File: src/rtl/grad_pkg.sv
// Shared constants, FSM state encoding and gradient word layout for the magnitude/edge stage.
// Gradient word is {gx, gy}, both two's-complement GW bits wide.
package grad_pkg;
  localparam int NPIX = 65280;
  localparam int AW   = 16;
  localparam int GW   = 10;

  localparam int GX_MSB = 19;
  localparam int GX_LSB = 10;
  localparam int GY_MSB = 9;
  localparam int GY_LSB = 0;

  typedef enum logic [1:0] {IDLE, RUN, DRAIN, DONE} state_t;
endpackage

File: src/rtl/grad_mag_edge_if.sv
// Memory-side bus of the magnitude stage: gradient read port and magnitude write port.
// master = the streaming engine, slave = the memories (read data returns one cycle after the address).
interface grad_mag_edge_if;
  import grad_pkg::*;

  logic            grad_rd;
  logic [AW-1:0]   grad_addr;
  logic [2*GW-1:0] grad_di;
  logic            mag_wr;
  logic [AW-1:0]   mag_addr;
  logic [7:0]      mag_do;

  modport master (output grad_rd, grad_addr, mag_wr, mag_addr, mag_do, input grad_di);
  modport slave  (input grad_rd, grad_addr, mag_wr, mag_addr, mag_do, output grad_di);
endinterface

File: src/rtl/grad_l1_sat.sv
// Combinational L1 magnitude |gx|+|gy| with 8-bit saturation; zero latency, no flow control.
// Absolute values are taken as GW-bit unsigned so the most negative input maps to 2^(GW-1).
module grad_l1_sat
  import grad_pkg::*;
(
  input  logic signed [GW-1:0] gx,
  input  logic signed [GW-1:0] gy,
  output logic        [GW:0]   sum,
  output logic        [7:0]    sat8
);
  logic [GW-1:0] ax;
  logic [GW-1:0] ay;

  always_comb begin
    ax   = gx[GW-1] ? $unsigned(-gx) : $unsigned(gx);
    ay   = gy[GW-1] ? $unsigned(-gy) : $unsigned(gy);
    sum  = {1'b0, ax} + {1'b0, ay};
    sat8 = (|sum[GW:8]) ? 8'hFF : sum[7:0];
  end
endmodule

File: src/rtl/grad_mag_edge.sv
// Streams NPIX gradient words through a 2-cycle read/compute/write pipeline, one pixel per clock,
// writing saturated L1 magnitudes and counting edge pixels; no backpressure, start/done handshake only.
module grad_mag_edge
  import grad_pkg::*;
#(
  parameter int NPIX = grad_pkg::NPIX
) (
  input  logic                   clk,
  input  logic                   reset,
  input  logic                   start,
  input  logic [7:0]             th,
  grad_mag_edge_if.master        bus,
  output logic [AW-1:0]          edge_cnt,
  output logic                   busy,
  output logic                   done
);
  localparam logic [AW-1:0] LAST_ADDR = AW'(NPIX - 1);

  state_t        state;
  logic [7:0]    th_lat;
  logic          drain_cnt;
  logic          p1_vld;
  logic [AW-1:0] p1_addr;
  logic [GW:0]   sum;
  logic [7:0]    sat8;
  logic          hit;

  grad_l1_sat u_l1 (
    .gx   (bus.grad_di[GX_MSB:GX_LSB]),
    .gy   (bus.grad_di[GY_MSB:GY_LSB]),
    .sum  (sum),
    .sat8 (sat8)
  );

  // Threshold compares the unsaturated sum so magnitudes above 255 still qualify.
  assign hit = p1_vld && (sum >= {3'b000, th_lat});

  always_ff @(posedge clk) begin
    if (!reset) begin
      state         <= IDLE;
      th_lat        <= '0;
      drain_cnt     <= 1'b0;
      p1_vld        <= 1'b0;
      p1_addr       <= '0;
      bus.grad_rd   <= 1'b0;
      bus.grad_addr <= '0;
      bus.mag_wr    <= 1'b0;
      bus.mag_addr  <= '0;
      bus.mag_do    <= '0;
      edge_cnt      <= '0;
      busy          <= 1'b0;
      done          <= 1'b0;
    end else begin
      p1_vld     <= bus.grad_rd;
      p1_addr    <= bus.grad_addr;
      bus.mag_wr <= p1_vld;
      if (p1_vld) begin
        bus.mag_addr <= p1_addr;
        bus.mag_do   <= sat8;
      end
      if (hit) edge_cnt <= edge_cnt + AW'(1);

      case (state)
        IDLE, DONE: begin
          if (start) begin
            state         <= RUN;
            th_lat        <= th;
            edge_cnt      <= '0;
            bus.grad_rd   <= 1'b1;
            bus.grad_addr <= '0;
            busy          <= 1'b1;
            done          <= 1'b0;
          end
        end
        RUN: begin
          if (bus.grad_addr == LAST_ADDR) begin
            state       <= DRAIN;
            bus.grad_rd <= 1'b0;
            drain_cnt   <= 1'b0;
          end else begin
            bus.grad_addr <= bus.grad_addr + AW'(1);
          end
        end
        DRAIN: begin
          drain_cnt <= 1'b1;
          if (drain_cnt) begin
            state <= DONE;
            busy  <= 1'b0;
            done  <= 1'b1;
          end
        end
        default: state <= IDLE;
      endcase
    end
  end
endmodule

File: src/flat_wrapper.sv
// flat-port wrapper written by rule: the top's interface ports become plain ports
module grad_mag_edge_flat import grad_pkg::*;
#(
  parameter int NPIX = grad_pkg::NPIX
)
  (clk, reset, start, th, edge_cnt, busy, done, bus_grad_rd, bus_grad_addr, bus_mag_wr, bus_mag_addr, bus_mag_do, bus_grad_di);
  grad_mag_edge_if bus_i ();
  input  logic clk;
  input  logic reset;
  input  logic start;
  input  logic [7:0] th;
  output logic [AW-1:0] edge_cnt;
  output logic busy;
  output logic done;
  output wire logic [$bits(bus_i.grad_rd)-1:0] bus_grad_rd;
  output wire logic [$bits(bus_i.grad_addr)-1:0] bus_grad_addr;
  output wire logic [$bits(bus_i.mag_wr)-1:0] bus_mag_wr;
  output wire logic [$bits(bus_i.mag_addr)-1:0] bus_mag_addr;
  output wire logic [$bits(bus_i.mag_do)-1:0] bus_mag_do;
  input wire logic [$bits(bus_i.grad_di)-1:0] bus_grad_di;
  assign bus_grad_rd = bus_i.grad_rd;
  assign bus_grad_addr = bus_i.grad_addr;
  assign bus_mag_wr = bus_i.mag_wr;
  assign bus_mag_addr = bus_i.mag_addr;
  assign bus_mag_do = bus_i.mag_do;
  assign bus_i.grad_di = bus_grad_di;
  grad_mag_edge #(.NPIX(NPIX)) u_core (.clk(clk), .reset(reset), .start(start), .th(th), .bus(bus_i), .edge_cnt(edge_cnt), .busy(busy), .done(done));
endmodule
File: config.mk
export PLATFORM = asap7
export DESIGN_NAME = grad_mag_edge_flat
export DESIGN_NICKNAME = d
export VERILOG_FILES = /design/src/rtl/grad_pkg.sv /design/src/rtl/grad_mag_edge_if.sv /design/src/rtl/grad_l1_sat.sv /design/src/rtl/grad_mag_edge.sv /design/src/flat_wrapper.sv
export SDC_FILE = /design/constraint.sdc
export NUM_CORES = 1
export LEC_CHECK = 0
export BUFFER_PORTS_ARGS = -buffer_cell BUFx4_ASAP7_75t_R
export CAP_MARGIN = 0
export CORE_MARGIN = 1.5
export CORE_UTILIZATION = 35
export CORNER = WC
export CTS_BUF_LIST = BUFx2_ASAP7_75t_R
export CTS_CLUSTER_SIZE = 25
export DETAILED_ROUTE_END_ITERATION = 8
export PLACE_DENSITY = 0.63
export REMOVE_ABC_BUFFERS = 1
export SYNTH_ARGS = -nofsm -noshare
export SYNTH_HDL_FRONTEND = slang
export SYNTH_SLANG_ARGS = --single-unit
File: constraint.sdc
# times in ps, capacitances in fF
create_clock -name clk -period 1225 [get_ports clk]
set_input_delay 122.5 -clock clk [delete_from_list [all_inputs] [get_ports clk]]
set_output_delay 122.5 -clock clk [all_outputs]
set_load 10 [all_outputs]
### Word-level counts from Yosys, hierarchy flattened

Index checks and enable logic that the tools add are counted.

| word-level totals | value |
|---|---|
| bits in registers | 88 |
| latch bits | 0 |
| memory bits (writable) | 0 |
| bits in read-only memories | 0 |
| output and inout bits | 60 |
| word-level logic and storage cells | 62 |
| memories | 0 |

| cells by class | value |
|---|---|
| add/subtract/negate cells | 5 |
| multipliers | 0 |
| div/mod/pow operators | 0 |
| magnitude comparators | 1 |
| equal/unequal tests | 8 |
| shifts and indexed selects | 0 |
| muxes and demuxes | 22 |
| bitwise gates (word level) | 0 |
| reductions and logical operators | 13 |

Operators by type and width:

| kind | count |
|---|---|
| $mux W16 | 5 |
| $add A16 B1 Y16 const B | 2 |
| $pmux W16 S2 | 1 |
| $mux W10 | 2 |
| $neg A10 Y10 | 2 |
| $eq A16 B16 Y1 const B | 1 |
| $reduce_and A3 Y1 | 4 |
| $add A10 B10 Y11 | 1 |
| $ge A11 B8 Y1 | 1 |
| $mux W8 | 1 |
| $pmux W1 S2 | 4 |
| $mux W2 | 3 |
| $pmux W2 S3 | 1 |
| $reduce_bool A2 Y1 | 3 |
| $mux W1 | 5 |
| $eq A2 B2 Y1 const B | 2 |
| $ne A2 B1 Y1 const B | 2 |
| $ne A2 B2 Y1 const B | 2 |
| $reduce_and A2 Y1 | 2 |
| $reduce_or A3 Y1 | 1 |
| $eq A2 B1 Y1 const B | 1 |
| $logic_not A2 Y1 | 1 |
| $reduce_or A2 Y1 | 1 |
| $logic_and A1 B1 Y1 | 1 |

### Logic depth before layout (Yosys ltp)

Gate-level depths: netlist of the first run.

| depth | value |
|---|---|
| depth after elaboration | 8 |
| depth in mapped cells | 18 |
| depth with buffers taken out | 16 |

### By module

From an unflattened synthesis of the first run, not the netlist that was laid out.

| unflattened totals | value |
|---|---|
| cell total of the unflattened synthesis | 584 |
| area total of the unflattened synthesis | 72.594 um2 |

Modules (own cells, without submodules):

| module | instances | cells each | area each (um2) |
|---|---|---|---|
| grad_mag_edge | 1 | 467 | 59.005 |
| grad_l1_sat | 1 | 117 | 13.589 |

### Worst setup path before layout of the first run

No wires, ideal clock.

| timing path | value |
|---|---|
| path kind | input -> register |
| from | in bus_grad_di[9] |
| to | reg u_core.edge_cnt[10] |
| library setup time | 30.0 ps |
| arrival | 911.3 ps |
| required time | 1195.0 ps |
| setup slack | 283.7 ps |
| cell stages on the path | 18 |
| buffers on the path | 2 |
| cell sequence | BUFx3 AND2x2 XNOR2x2 FAx1 MAJx2 AOI21x1 MAJx2 MAJx2 INVx1 FAx1 INVx1 OA21x2 AND5x2 OA31x2 AOI211x1 BUFx6f OR5x1 OAI21x1 |

| between the ends | value |
|---|---|
| longest elaborated chain between the ends | 8 |

Ends and longest elaborated chain:

| item | line | source |
|---|---|---|
| from (decl) | flat_wrapper.sv:20 | `input wire logic [$bits(bus_i.grad_di)-1:0] bus_grad_di;` |
| $neg A10 Y10 | grad_l1_sat.sv:16 | `ay = gy[GW-1] ? $unsigned(-gy) : $unsigned(gy);` |
| $mux W10 * | grad_l1_sat.sv:16 |  |
| $add A10 B10 Y11 * | grad_l1_sat.sv:17 | `sum = {1'b0, ax} + {1'b0, ay};` |
| $ge A11 B8 Y1 * | grad_mag_edge.sv:36 | `assign hit = p1_vld && (sum >= {3'b000, th_lat});` |
| $logic_and A1 B1 Y1 * | grad_mag_edge.sv:36 |  |
| $mux W16 * | grad_mag_edge.sv:61 | `if (hit) edge_cnt <= edge_cnt + AW'(1);` |
| $mux W16 | grad_mag_edge.sv:65 | `if (start) begin` |
| $mux W16 * | grad_mag_edge.sv:63 | `case (state)` |
| to (signal assigned) | grad_mag_edge.sv:61 |  |
| to (decl) | grad_mag_edge.sv:13 | `output logic [AW-1:0] edge_cnt,` |

Every way passes the cells marked *; elsewhere a longest branch is shown, timed or not.
A chain may end at the register's enable or synchronous reset.

### Worst setup path in the final report of the first run

| timing path | value |
|---|---|
| from | in bus_grad_di[19] |
| to | reg u_core.edge_cnt[3] |

| between the ends | value |
|---|---|
| longest elaborated chain between the ends | 8 |

Ends and longest elaborated chain:

| item | line | source |
|---|---|---|
| $neg A10 Y10 | grad_l1_sat.sv:15 | `ax = gx[GW-1] ? $unsigned(-gx) : $unsigned(gx);` |
| $mux W10 * | grad_l1_sat.sv:15 |  |
| $add A10 B10 Y11 * | grad_l1_sat.sv:17 |  |
| $ge A11 B8 Y1 * | grad_mag_edge.sv:36 |  |
| $logic_and A1 B1 Y1 * | grad_mag_edge.sv:36 |  |
| $mux W16 * | grad_mag_edge.sv:61 |  |
| $mux W16 | grad_mag_edge.sv:65 |  |
| $mux W16 * | grad_mag_edge.sv:63 |  |

Marked as above.

==> results list, run 1 <==
- Status: completed
* Endpoint kind of the worst setup timing path: register
- The worst-case IR drop observed on VDD is 480.8 uV.
* Tcrit/Tclk final: 0.7487
- The number of antenna diodes in the final layout is 0.
- Maximum fanout encountered on the critical timing path: 15
* First DRT Iteration DRCs: 122
- Worst min path class: primary input to register
* Detailed-routing iteration count for the pre-antenna-repair pass: 5
* Area fraction in and, or, nand and nor cells after synthesis: 0.2259
* Category of the critical setup timing path: primary input to register
* Peak Freq: 1090 MHz
- After synthesis, the share of flip-flops with an asynchronous set or reset is 0.
- The root buffer cell chosen for the clock tree is BUFx2.
- The longest clock path from root to sink contains 2 buffers.
* Final weighted congestion of routability-driven global placement: 0.5351
- The count of buffers added on input and output ports is 90.
- Buffers added to address setup during post-CTS repair amount to 0.
* Width of the chip: 16.77 microns
- In this run the cell area of the synthesized design comes to 66.34 sq um.
- After clock tree synthesis, the clock-pin slew on the worst setup and hold paths is 68 ps.
- In this run the mean area of a mapped cell was 0.1291 sq um.
- Post-cts gate resize count: 0
- Hold-fix buffer count after cts: 0
- Of the total synthesized cell area, the portion taken by full adders, half adders and majority gates is 0.02308.
- Unrepaired setup endpoints after global routing: no
* Area added between synthesis and finish: 14.92%
- Routed M4 length: 99 microns
- Compound-Gate Fraction of Synth Area: 0.1879
- Wire per inst: 1.865 microns
- Final hold violations: 0
* CTS sink cnt: 88
* Number of vias in the routed layout: 4384
- M2 usage: 0.1253
* Number of slew-limit violations in the final report: 0
- In the final layout, flip-flops and latches occupy 25.66 sq um.
- The finished cells cover 76.24 sq um.
- TritonCTS built the clock tree.
* Xor/xnor cell area share of the yosys netlist: 0.07297
- Minimum period implied by the final worst setup slack: 917.1 ps
* M3 WL post-DR: 549 microns
- Number of placement rows: 50
- Core footprint: 185.2 sq um
- Post-layout nets: 602
* Critical path data arrival time: 993 ps
- In this run, distinct cell masters in the synthesized netlist total 39.
* TritonCTS Buffers: 9
* Clock latency on the worst-skew pair: 105 ps
- The initial utilization of the core area, before any placement, comes to 0.3583.
* I/O Pins: 91
- In this run, synthesis produced a sequential element count of 88.
* Leakage Power: 1026 nW
* Req. time, crit path: 1301 ps
- Number of warnings printed during yosys synthesis: 1
- For the pin with the worst max-slew slack, the measured transition is 273.6 ps.
- In this run the power density over the cells is 1835 mW/mm^2.
* Max-Cap Viols: 0
- The die covers 281.1 sq um.
* M3 usage in global routing: 0.09635
- Entering global routing, the biggest net connects 54 pins.
- In the routed design, unresolved DRC markers number 0.
- Post-route clock skew: 11.78 ps
- After detailed routing, the wire length on M2 is 544 microns.
* Sum of negative setup slack: 0 ps
- For this run, the total global-route usage over all layers was measured as 0.05441.
- Number of global-route vias before repair: 4145
- Count of antenna-violating nets left after detailed routing: 0
- Via density: 6.514
- Counting the fill cells in the layout gives 929.
* Routed Wire Length: 1.255 mm
* Dominant synthesized flop cell: DFFHQNx1
* CP Launch Type: primary input
- Synthesis handed over a netlist of 514 instances.
- M4 capacity usage during global routing: 0.02756
- Chip Height: 16.77 microns
- Portion of the post-synthesis area used by sequential elements: 0.3868
* HPWL after DPL: 957.1 microns
- The clock tree synthesis step divided the H-tree into 3 levels.
* Placement-stage cell area: 74.82 sq um
- Combined area of the multi-input logic cells: 33.83 sq um
- Dominant combinational cell family by area after synthesis: simple AND/OR/NAND/NOR gates
* Normalized max-slew margin: 0.1451
- Global routing finished with a remaining overflow of 0.
* Global-route wire length before repair: 2.010 mm
- Setup violations remaining at the end of the flow were counted as 0.
- Highest-utilization routing layer at the global route stage: M2
- Share of post-route cells with drive strength above 1: 0.4468
==> layout by cell type (no fill, tap or decap), types with 3 or more instances in the layout <==
cell       n
BUFx4     90
AND5x1     4
OAI21x1   12
MAJx2      7
AOI21x1    8
DFFHQNx1  88
AND2x2    32
NAND2x1   35
XNOR2x2   21
AO21x1    18
NOR2x1    12
OA21x2    26
OR2x2     11
OR4x1     10
INVx1     71
OR4x2      5
BUFx2     10
OA31x2     3
OA211x2   30
OR3x1     17
OR5x1      8
XOR2x2     7
FAx1       3
AND3x1    20
INVx2      3
==> cells in the mapped netlist, types with 2 or more instances <==
master	count	area [sq um]
XNOR2x2	21	3.368
OA31x2	3	0.6561
OR5x1	8	0.9331
BUFx2	44	3.208
AND2x2	32	2.799
OR3x1	17	1.487
NAND2x1	35	3.062
NOR2x1	12	1.050
OA211x2	30	3.499
OA22x2	2	0.2916
INVx1	72	3.149
OR2x2	11	0.9623
AND3x1	20	1.750
NOR3x1	2	0.3208
AND5x1	4	0.4666
AO21x1	18	1.575
OR4x2	5	0.5832
OAI21x1	12	1.400
OA21x2	26	2.654
AO211x2	2	0.4666
AOI211x1	2	0.3499
XOR2x2	7	1.123
MAJx2	7	0.9185
DFFHQNx1	88	25.66
OR4x1	10	1.021
FAx1	3	0.6124
BUFx6f	2	0.2916
AOI21x1	8	0.9331
==> final timing paths <==
| kind | slack [ps] | from | depth (start not counted) | to |
|---|---|---|---|---|
| setup / recovery | 308 | bus_grad_di[19] | 17 | u_core.edge_cnt[3]$_SDFF_PN0_ |
| hold reg to reg | 78 | u_core.done$_SDFFE_PN0P_ | 1 | u_core.done$_SDFFE_PN0P_ |
| hold / removal | 63 | start | 3 | u_core.busy$_SDFFE_PN0P_ |
| setup reg to reg | 559 | u_core.state[1]$_SDFFE_PN0P_ | 8 | u_core.bus.grad_addr[15]$_SDFFE_PN0P_ |
==> through the flow <==
| step | worst slack [ps] | util | power [mW] | hold slack [ps] | instances |
|---|---|---|---|---|---|
| after global placement | 216.0 | 0.4041 | 0.1110 | 79.41 | 657 |
| final | 307.9 | 0.4117 | 0.1399 | 62.53 | 673 |
| after global routing | 286.4 | 0.4117 | 0.1450 | 50.08 | 673 |
| after floorplan | 310.7 | - | 0.1023 | 76.64 | 466 |
| after detailed placement | 211.5 | 0.4041 | 0.1111 | 80.23 | 657 |
| after CTS | 321.4 | 0.4117 | 0.1414 | 56.81 | 673 |
==> final cells by class <==
class	count	area share
Tap cell	100	0.03825
Sequential cell	88	0.3366
Inverter	72	0.04150
Timing Repair Buffer	91	0.1214
Multi-Input combinational cell	306	0.4437
Clock inverter	7	0.009945
Clock buffer	9	0.008606
==> power by group <==
part	internal [mW]	switching [mW]
combinational	0.0163	0.0202
clock	0.00806	0.0236
sequential	0.0695	0.00125
==> flip-flops by register name, summed over array words and instances (netlist names) <==
signal                count
u_core.bus.grad_addr     16
u_core.bus.grad_rd        1
u_core.bus.mag_addr      16
u_core.bus.mag_do         8
u_core.bus.mag_wr         1
u_core.busy               1
u_core.done               1
u_core.drain_cnt          1
u_core.edge_cnt          16
u_core.p1_addr           16
u_core.p1_vld             1
u_core.state              2
u_core.th_lat             8
==> kinds of logic (layout without fill, tap and decap cells) <==
logic type      Yosys count  after routing
fa+ha+maj                10             10
buf+inv                 120            179
simple gates            159            159
compound gates          107            107
xor+xnor                 30             30
flops                    88             88
==> worst max-delay path: stages <==
cell,delay (ps)
BUFx4,46
AND2x2,37
XNOR2x2,46
FAx1,38
MAJx2,55
AOI21x1,21
MAJx2,38
MAJx2,34
INVx1,16
FAx1,114
INVx1,31
OA21x2,39
AND5x2,61
OA31x2,47
AOI211x1,123
OR4x2,97
AOI21x1,21
==> layer usage <==
metal	vias up	share of wire
M6	0	0
M7	-	0
M2	2336	0.43
M4	59	0.079
M1	1795	-
M3	194	0.44
M5	0	0.049
(Power assumes the default switching activity.)
==> inputs of run 2 (changes only) <==
--- a/config.mk
+++ b/config.mk
@@ -13,7 +13,7 @@
 export CTS_BUF_LIST = BUFx2_ASAP7_75t_R
 export CTS_CLUSTER_SIZE = 25
 export DETAILED_ROUTE_END_ITERATION = 8
-export PLACE_DENSITY = 0.63
+export PLACE_DENSITY = 0.65
 export REMOVE_ABC_BUFFERS = 1
 export SYNTH_ARGS = -nofsm -noshare
 export SYNTH_HDL_FRONTEND = slang
==> constraint.sdc (replaced) <==
# times in ps, capacitances in fF
create_clock -name clk -period 760 [get_ports clk]
set_input_delay 76 -clock clk [delete_from_list [all_inputs] [get_ports clk]]
set_output_delay 76 -clock clk [all_outputs]
set_load 10 [all_outputs]
==> run 2 against run 1 <==
Compared with the run above:
- critical path depth is 1 higher
- final cell count rose by 4.6%
- worst hold slack worse by 44 ps
- core utilization is 1.3 points higher
- non-clock buffer count rose by 31
- worst setup slack got worse by 290 ps
- cell area grew 3.2%
- largest cell class unchanged
- largest power group unchanged
==> results list, run 2 (same netlist as run 1, synthesis figures left out) <==
- The row count was 50 (unchanged).
- I/O Pins: 91 (unchanged)
- The static leakage came to 1067 nW (was 1026 nW).
- Maximum number of pins on one net before global-route repair: 54 (unchanged)
* Critical Path Max Stage Delay: 88 ps (was 123 ps)
- The total setup buffers inserted after CTS is 0 (unchanged).
- Critical path data arrival time: 814 ps (was 993 ps)
- Worst min path class: primary input to register (unchanged)
- Status: completed (unchanged).
- Area enclosed by the die boundary: 281.1 sq um (unchanged)
- The source-to-sink clock delay at the later pin of the worst-skew pair came to 105 ps (about the same).
- Chain of cells forming the critical path: BUFx4 -> BUFx3 -> OA21x2 -> XOR2x2 -> MAJx2 -> AOI21x1 -> MAJx2 -> MAJx2 -> INVx1 -> FAx1 -> INVx1 -> OA21x2 -> AND5x2 -> OA31x2 -> AOI211x1 -> BUFx6f -> OR4x2 -> AOI21x1 (was BUFx4 -> AND2x2 -> XNOR2x2 -> FAx1 -> MAJx2 -> AOI21x1 -> MAJx2 -> MAJx2 -> INVx1 -> FAx1 -> INVx1 -> OA21x2 -> AND5x2 -> OA31x2 -> AOI211x1 -> OR4x2 -> AOI21x1).
* Clock Path Buffers: 2 (unchanged)
* Cell seen most often among critical-path stages: MAJx2 (unchanged)
- Setup-violating endpoint count in the final report: 0 (unchanged)
- Number of slew-limit violations in the final report: 0 (unchanged)
- Power Dens Cells: 2950 mW/mm^2 (was 1835 mW/mm^2)
- Hold-fix buffer count after cts: 0 (unchanged)
* Number of global-route vias before repair: 4217 (was 4145)
* Detailed-routing iteration count for the pre-antenna-repair pass: 3 (was 5)
- The global-route wire length before repair was 2.045 mm (was 2.010 mm).
- The area of the core is 185.2 sq um (unchanged).
* Most common library cell in the layout ignoring fill and taps: BUFx4 (unchanged)
- Remaining global-route overflow: 0 (unchanged)
- The clock period could shrink to 737.9 ps.
* Wire per inst: 1.830 microns (was 1.865 microns)
- Peak Freq: 1355 MHz
* Category of the critical setup timing path: primary input to register (unchanged)
- The post-detailed-route count of antenna-violating nets is 0 (unchanged).
* Post-route clock skew: 11.13 ps (was 11.78 ps)
* HPWL after DPL: 991.2 microns (was 957.1 microns)
- The data required time of the critical path was 836 ps (was 1301 ps).
- Worst vdd rail ir drop: 874.3 uV (was 480.8 uV)
- The antenna cell count is 0 (unchanged).
- The worst-path maximum fanout is 10 (was 15).
- Number of remaining DRC errors: 0 (unchanged)
- Leading cell types in the layout, fill and taps excluded: BUFx4, DFFHQNx1, INVx1 (unchanged).
- The area growth from synthesis to layout was 18.55% (was 14.92%).
- The global-route usage over all layers is 0.05538 (was 0.05441).
- Number of levels in the clock H-tree: 3 (unchanged)
* CP Launch Type: primary input (unchanged)
- The final weighted congestion of routability-driven global placement came to 0.5376 (was 0.5351).
- Port buffer count: 90 (unchanged)
* Normalized max-slew margin: 0.2430 (was 0.1451)
- Width of the chip: 16.77 microns (unchanged)
- The clock tree root driver cell was BUFx2 (unchanged).
- The post-detailed-routing wire length came to 1.288 mm (was 1.255 mm).
- Library cell contributing the largest single delay on the critical path: FAx1 (was AOI211x1)
- The critical path buffer and inverter count is 5 (was 3).
- The number of buffers created by CTS is 9 (unchanged).
* Actual slew at the worst max-slew pin: 242.2 ps (was 273.6 ps)
* TritonCTS clock tree: done (unchanged)
* Slack of the critical path: 22.07 ps (was 307.9 ps)
* Max-Cap Viols: 0 (unchanged)
* First DRT Iteration DRCs: 86 (was 122)
- Dividing the final minimum period by the clock period gives 0.9710.
- Post-Place Setup Slack: -76.86 ps (was 211.5 ps)
- Chip Height: 16.77 microns (unchanged)
- Number of vias in the routed layout: 4562 (was 4384)
* Sum of negative setup slack: 0 ps (unchanged)
* Via density: 6.480 (was 6.514)
* Share of post-route cells with drive strength above 1: 0.4752 (was 0.4468)
* Worst path top cell family by delay: adder cells (unchanged)
* Post-layout nets: 633 (was 602)
- The sort of element at the end of the critical path is a register (unchanged).
- CTS sink cnt: 88 (unchanged)
- The hold violation count in the final report was 0 (unchanged).
* Clock transition time at the flip-flop clock pins of the worst setup and hold paths: 66 ps (was 68 ps)
- Unrepaired setup endpoints after global routing: no (unchanged).
- The starting density of the core came to 0.3583 (unchanged).
* Post-cts gate resize count: 0 (unchanged)
[run 2: where the power goes]
part	internal [mW]	switching (mW)	leakage [nW]
sequential	0.112	0.00204	228
clock	0.0141	0.0379	18.3
combinational	0.0310	0.0339	821
total	0.157	0.0739	1070
[run 2: cell type report]
| type | count | area, sq um |
|---|---|---|
| timing repair buffer | 122 | 11.81 |
| clock buffer | 10 | 0.7290 |
| inverter | 72 | 3.164 |
| clock inverter | 6 | 0.5395 |
| sequential | 88 | 25.66 |
| multi-input combinational | 306 | 33.83 |
| fill | 932 | 106.5 |
| tap | 100 | 2.916 |
[run 2: final timing paths]
check	slack [ps]	cells after the start	endpoint	startpoint
max	22	18	u_core.edge_cnt[3]$_SDFF_PN0_	bus_grad_di[0]
min reg2reg	79	1	u_core.done$_SDFFE_PN0P_	u_core.done$_SDFFE_PN0P_
max reg2reg	133	9	u_core.bus.grad_addr[15]$_SDFFE_PN0P_	u_core.bus.grad_addr[9]$_SDFFE_PN0P_
min	19	3	u_core.busy$_SDFFE_PN0P_	start
[run 2: worst min-delay path, stage by stage]
cell,delay [ps]
BUFx4,43
AOI22x1,19
NOR2x1,14
[run 2: layer usage]
layer / GRT usage / wire (microns) / up-vias
M5: 0.01946 / 60 / 0
M4: 0.02465 / 116 / 59
M7: 0 / 0 / -
M3: 0.1030 / 578 / 234
M6: 0 / 0 / 0
M2: 0.1241 / 532 / 2412
M1: - / - / 1857
[run 2: metrics by stage]
stage | total power [mW] | cells | hold slack, ps | area (sq um) | util
5_1_grt | 0.2401 | 704 | 4.654 | 78.64 | 0.4247
6_report | 0.2320 | 704 | 18.88 | 78.64 | 0.4247
4_1_cts | 0.2342 | 704 | 11.15 | 78.64 | 0.4247
3_3_place_gp | 0.1842 | 688 | 79.42 | 77.38 | 0.4179
3_5_place_dp | 0.1846 | 688 | 79.90 | 77.38 | 0.4179
2_1_floorplan | 0.1645 | 466 | 76.64 | 62.64 | -
==> inputs of run 3 (changes only) <==
--- a/config.mk
+++ b/config.mk
@@ -7,14 +7,17 @@
 export LEC_CHECK = 0
 export BUFFER_PORTS_ARGS = -buffer_cell BUFx4_ASAP7_75t_R
 export CAP_MARGIN = 0
+export CELL_PAD_IN_SITES_DETAIL_PLACEMENT = 1
+export CELL_PAD_IN_SITES_GLOBAL_PLACEMENT = 2
 export CORE_MARGIN = 1.5
-export CORE_UTILIZATION = 35
+export CORE_UTILIZATION = 34
 export CORNER = WC
 export CTS_BUF_LIST = BUFx2_ASAP7_75t_R
 export CTS_CLUSTER_SIZE = 25
 export DETAILED_ROUTE_END_ITERATION = 8
-export PLACE_DENSITY = 0.65
+export PLACE_DENSITY = 0.87
 export REMOVE_ABC_BUFFERS = 1
 export SYNTH_ARGS = -nofsm -noshare
 export SYNTH_HDL_FRONTEND = slang
 export SYNTH_SLANG_ARGS = --single-unit
+export TNS_END_PERCENT = 30
==> run 3 against run 2 <==
Compared with the run above:
- clock power increased by 3%
- fmax decreased by 0.79%
- flip-flop and latch count unchanged
- sequential power about the same
- critical path depth unchanged
- first-iteration DRC count increased by 34%
- core utilization decreased by 1.4 points
- wire length increased by 7.5%
- worst hold slack got worse by 5.5 ps
- critical endpoint unchanged
==> results list, run 3 (same netlist as run 1, synthesis figures left out) <==
- The power density relative to cell area came to 2955 mW/mm^2 (was 2950 mW/mm^2).
* Post-route clock skew: 14.28 ps (was 11.13 ps)
- Unrepaired setup endpoints after global routing: no (unchanged).
- The commonest non-fill, non-tap cell in the layout is BUFx4 (unchanged).
- Max-Cap Viols: 0 (unchanged)
* Total instance count after detailed placement: 688 (unchanged)
- Final hold violations: 0 (unchanged)
- Chip Height: 16.97 microns (was 16.77 microns)
* Number of vias in the routed layout: 4578 (was 4562)
* Req. time, crit path: 841 ps (was 836 ps)
- Final weighted congestion of routability-driven global placement: 0.5352 (was 0.5376)
- The source-to-sink clock delay at the later pin of the worst-skew pair came to 110 ps (was 105 ps).
- End point of the worst hold path: u_core.th_lat[2]$_SDFFE_PN0P_ (was u_core.busy$_SDFFE_PN0P_)
- Number of global-route vias before repair: 4558 (was 4217)
* Routed M4 length: 101 microns (was 116 microns)
- Reg2Reg Depth: 9 (unchanged)
* Number of placement rows: 51 (was 50)
- First DRT Iteration DRCs: 115 (was 86)
- TritonCTS Buffers: 9 (unchanged)
* M3 WL post-DR: 655 microns (was 578 microns)
* Worst hold start: th[2] (was start)
- Clock root buffer master: BUFx2 (unchanged)
- Area enclosed by the die boundary: 287.9 sq um (was 281.1 sq um)
- The final cycle utilization of the critical path is 0.9787 (was 0.9710).
- Hold depth: 2 (was 3)
* Core footprint: 191.8 sq um (was 185.2 sq um)
- Clock Path Buffers: 2 (unchanged)
- The slew of the pin with the lowest slew margin was 167.3 ps (was 242.2 ps).
- The final non-filler cell total is 705 (was 704).
* Reg-to-reg slack, setup: 136 ps (was 133 ps)
- The sort of element at the end of the critical path is a register (unchanged).
* Setup-violating endpoint count in the final report: 0 (unchanged)
- The clock sink count is 88 (unchanged).
* Via density: 6.494 (was 6.480)
- The static leakage was 1066 nW (was 1067 nW).
* Status: completed (unchanged)
- Initial cell density of the core: 0.3458 (was 0.3583)
* Maximum fanout encountered on the critical timing path: 11 (was 10)
- Number of levels in the clock H-tree: 3 (unchanged)
* Cell area after layout: 78.83 sq um (was 78.64 sq um)
- The classification of the worst setup path was primary input to register (unchanged).
- Routed Wire Length: 1.385 mm (was 1.288 mm)
* Worst vdd rail ir drop: 822.2 uV (was 874.3 uV)
* Clock transition time at the flip-flop clock pins of the worst setup and hold paths: 76 ps (was 66 ps)
- Post-layout nets: 632 (was 633)
* Normalized max-slew margin: 0.4771 (was 0.2430)
- Worst min path class: primary input to register (unchanged)
- Width of the chip: 16.97 microns (was 16.77 microns)
- Maximum number of pins on one net before global-route repair: 54 (unchanged)
- The post-detailed-route count of antenna-violating nets is 0 (unchanged).
- The quantity of I/O buffers inserted on ports came to 90 (unchanged).
* M2 Routed Length: 570 microns (was 532 microns)
- CP Launch Type: primary input (unchanged)
- Critical path data arrival time: 824 ps (was 814 ps)
* Leading cell types in the layout, fill and taps excluded: BUFx4, DFFHQNx1, INVx1 (unchanged)
- Number of remaining DRC errors: 0 (unchanged)
- I/O Pins: 91 (unchanged)
* Wire per inst: 1.965 microns (was 1.830 microns)
- Share of post-route cells with drive strength above 1: 0.4743 (was 0.4752)
- TritonCTS clock tree: done (unchanged)
- Antenna diode instance count: 0 (unchanged)
- The post-detailed-placement cell area came to 77.27 sq um (was 77.38 sq um).
- The number of iterations in the first detailed-routing pass came to 4 (was 3).
* Minimum period implied by the final worst setup slack: 743.8 ps (was 737.9 ps)
- The endpoint of the worst register-to-register path is u_core.bus.grad_addr[15]$_SDFFE_PN0P_ (unchanged).
- The placed wire-length estimate was 1.074 mm (was 991.2 microns).
- The worst reg2reg path startpoint was u_core.bus.grad_addr[9]$_SDFFE_PN0P_ (unchanged).
* Peak Freq: 1344 MHz (was 1355 MHz)
- Number of slew-limit violations in the final report: 0 (unchanged)
- The aggregate global routing overflow came to 0 (unchanged).
- Area added between synthesis and finish: 18.84% (was 18.55%)
* Total global routing track utilization: 0.05880 (was 0.05538)
* Global-route wire length before repair: 2.199 mm (was 2.045 mm)
==> run 3: cell types whose count changed in the layout (fill, tap and decap cells not counted), sizes merged <==
cell,change
INV,-1
BUF,-1
CKINVDC,+1
==> run 3: how the worst max path moves through the flow <==
stage | start | end | slack, ps | depth (start not counted)
final | bus_grad_di[0] | u_core.edge_cnt[3]$_SDFF_PN0_ | 16 | 18
after detailed placement | bus_grad_di[0] | u_core.edge_cnt[3]$_SDFF_PN0_ | -90 | 18
after CTS | bus_grad_di[0] | u_core.edge_cnt[3]$_SDFF_PN0_ | 20 | 18
after global placement | bus_grad_di[0] | u_core.edge_cnt[3]$_SDFF_PN0_ | -76 | 18
after global routing | bus_grad_di[0] | u_core.edge_cnt[3]$_SDFF_PN0_ | 5 | 18
after floorplan | bus_grad_di[0] | u_core.edge_cnt[2]$_SDFF_PN0_ | -108 | 16
==> run 3: through the flow <==
step                      TNS (ps)  worst slack [ps]  hold slack (ps)  power, mW    util
after global routing             0             4.564         0.005690     0.2414  0.4109
final                            0             16.21            13.42     0.2330  0.4109
after CTS                        0             19.72            9.997     0.2354  0.4105
after floorplan              -1329            -107.8            76.64     0.1645       -
after detailed placement     -1191            -89.98            79.59     0.1842  0.4028
after global placement      -989.0            -76.10            79.37     0.1836  0.4028
==> run 3: layout make-up <==
type                    count  area, sq um
fillers                  1182        113.0
multi-input cells         306        33.83
flip-flops and latches     88        25.66
repair buffers            121        11.72
inverters                  72        3.164
well taps                 102        2.974
clock inverters             6       0.7582
clock buffers              10       0.7290
==> run 3: critical path: stages <==
cell and delay [ps]:
BUFx4 35, BUFx3 36, OA21x2 39, XOR2x2 44, MAJx2 48, AOI21x1 21
MAJx2 38, MAJx2 34, INVx1 16, FAx1 91, INVx1 26, OA21x2 36
AND5x2 61, OA31x2 48, AOI211x1 33, BUFx6f 42, OR4x2 75, AOI21x1 20
==> run 3: what timing repair did <==
item,CTS,global route
hold buffers,0,1
endpoints found under the hold margin,0,1
setup buffers,0,0
resized for setup,0,0
==> run 3: report_power, final <==
group | switching (mW) | leakage [nW] | internal [mW]
Combinational | 0.0340 | 819 | 0.0304
Sequential | 0.00206 | 228 | 0.112
Clock | 0.0392 | 18.2 | 0.0142
==> run 3: layer usage <==
layer	track usage	up-vias	part of all wire
M1	-	1855	-
M2	0.1294	2473	0.41
M3	0.1161	191	0.47
M4	0.02521	59	0.073
M5	0.01612	0	0.041
M6	0	0	0
M7	0	-	0
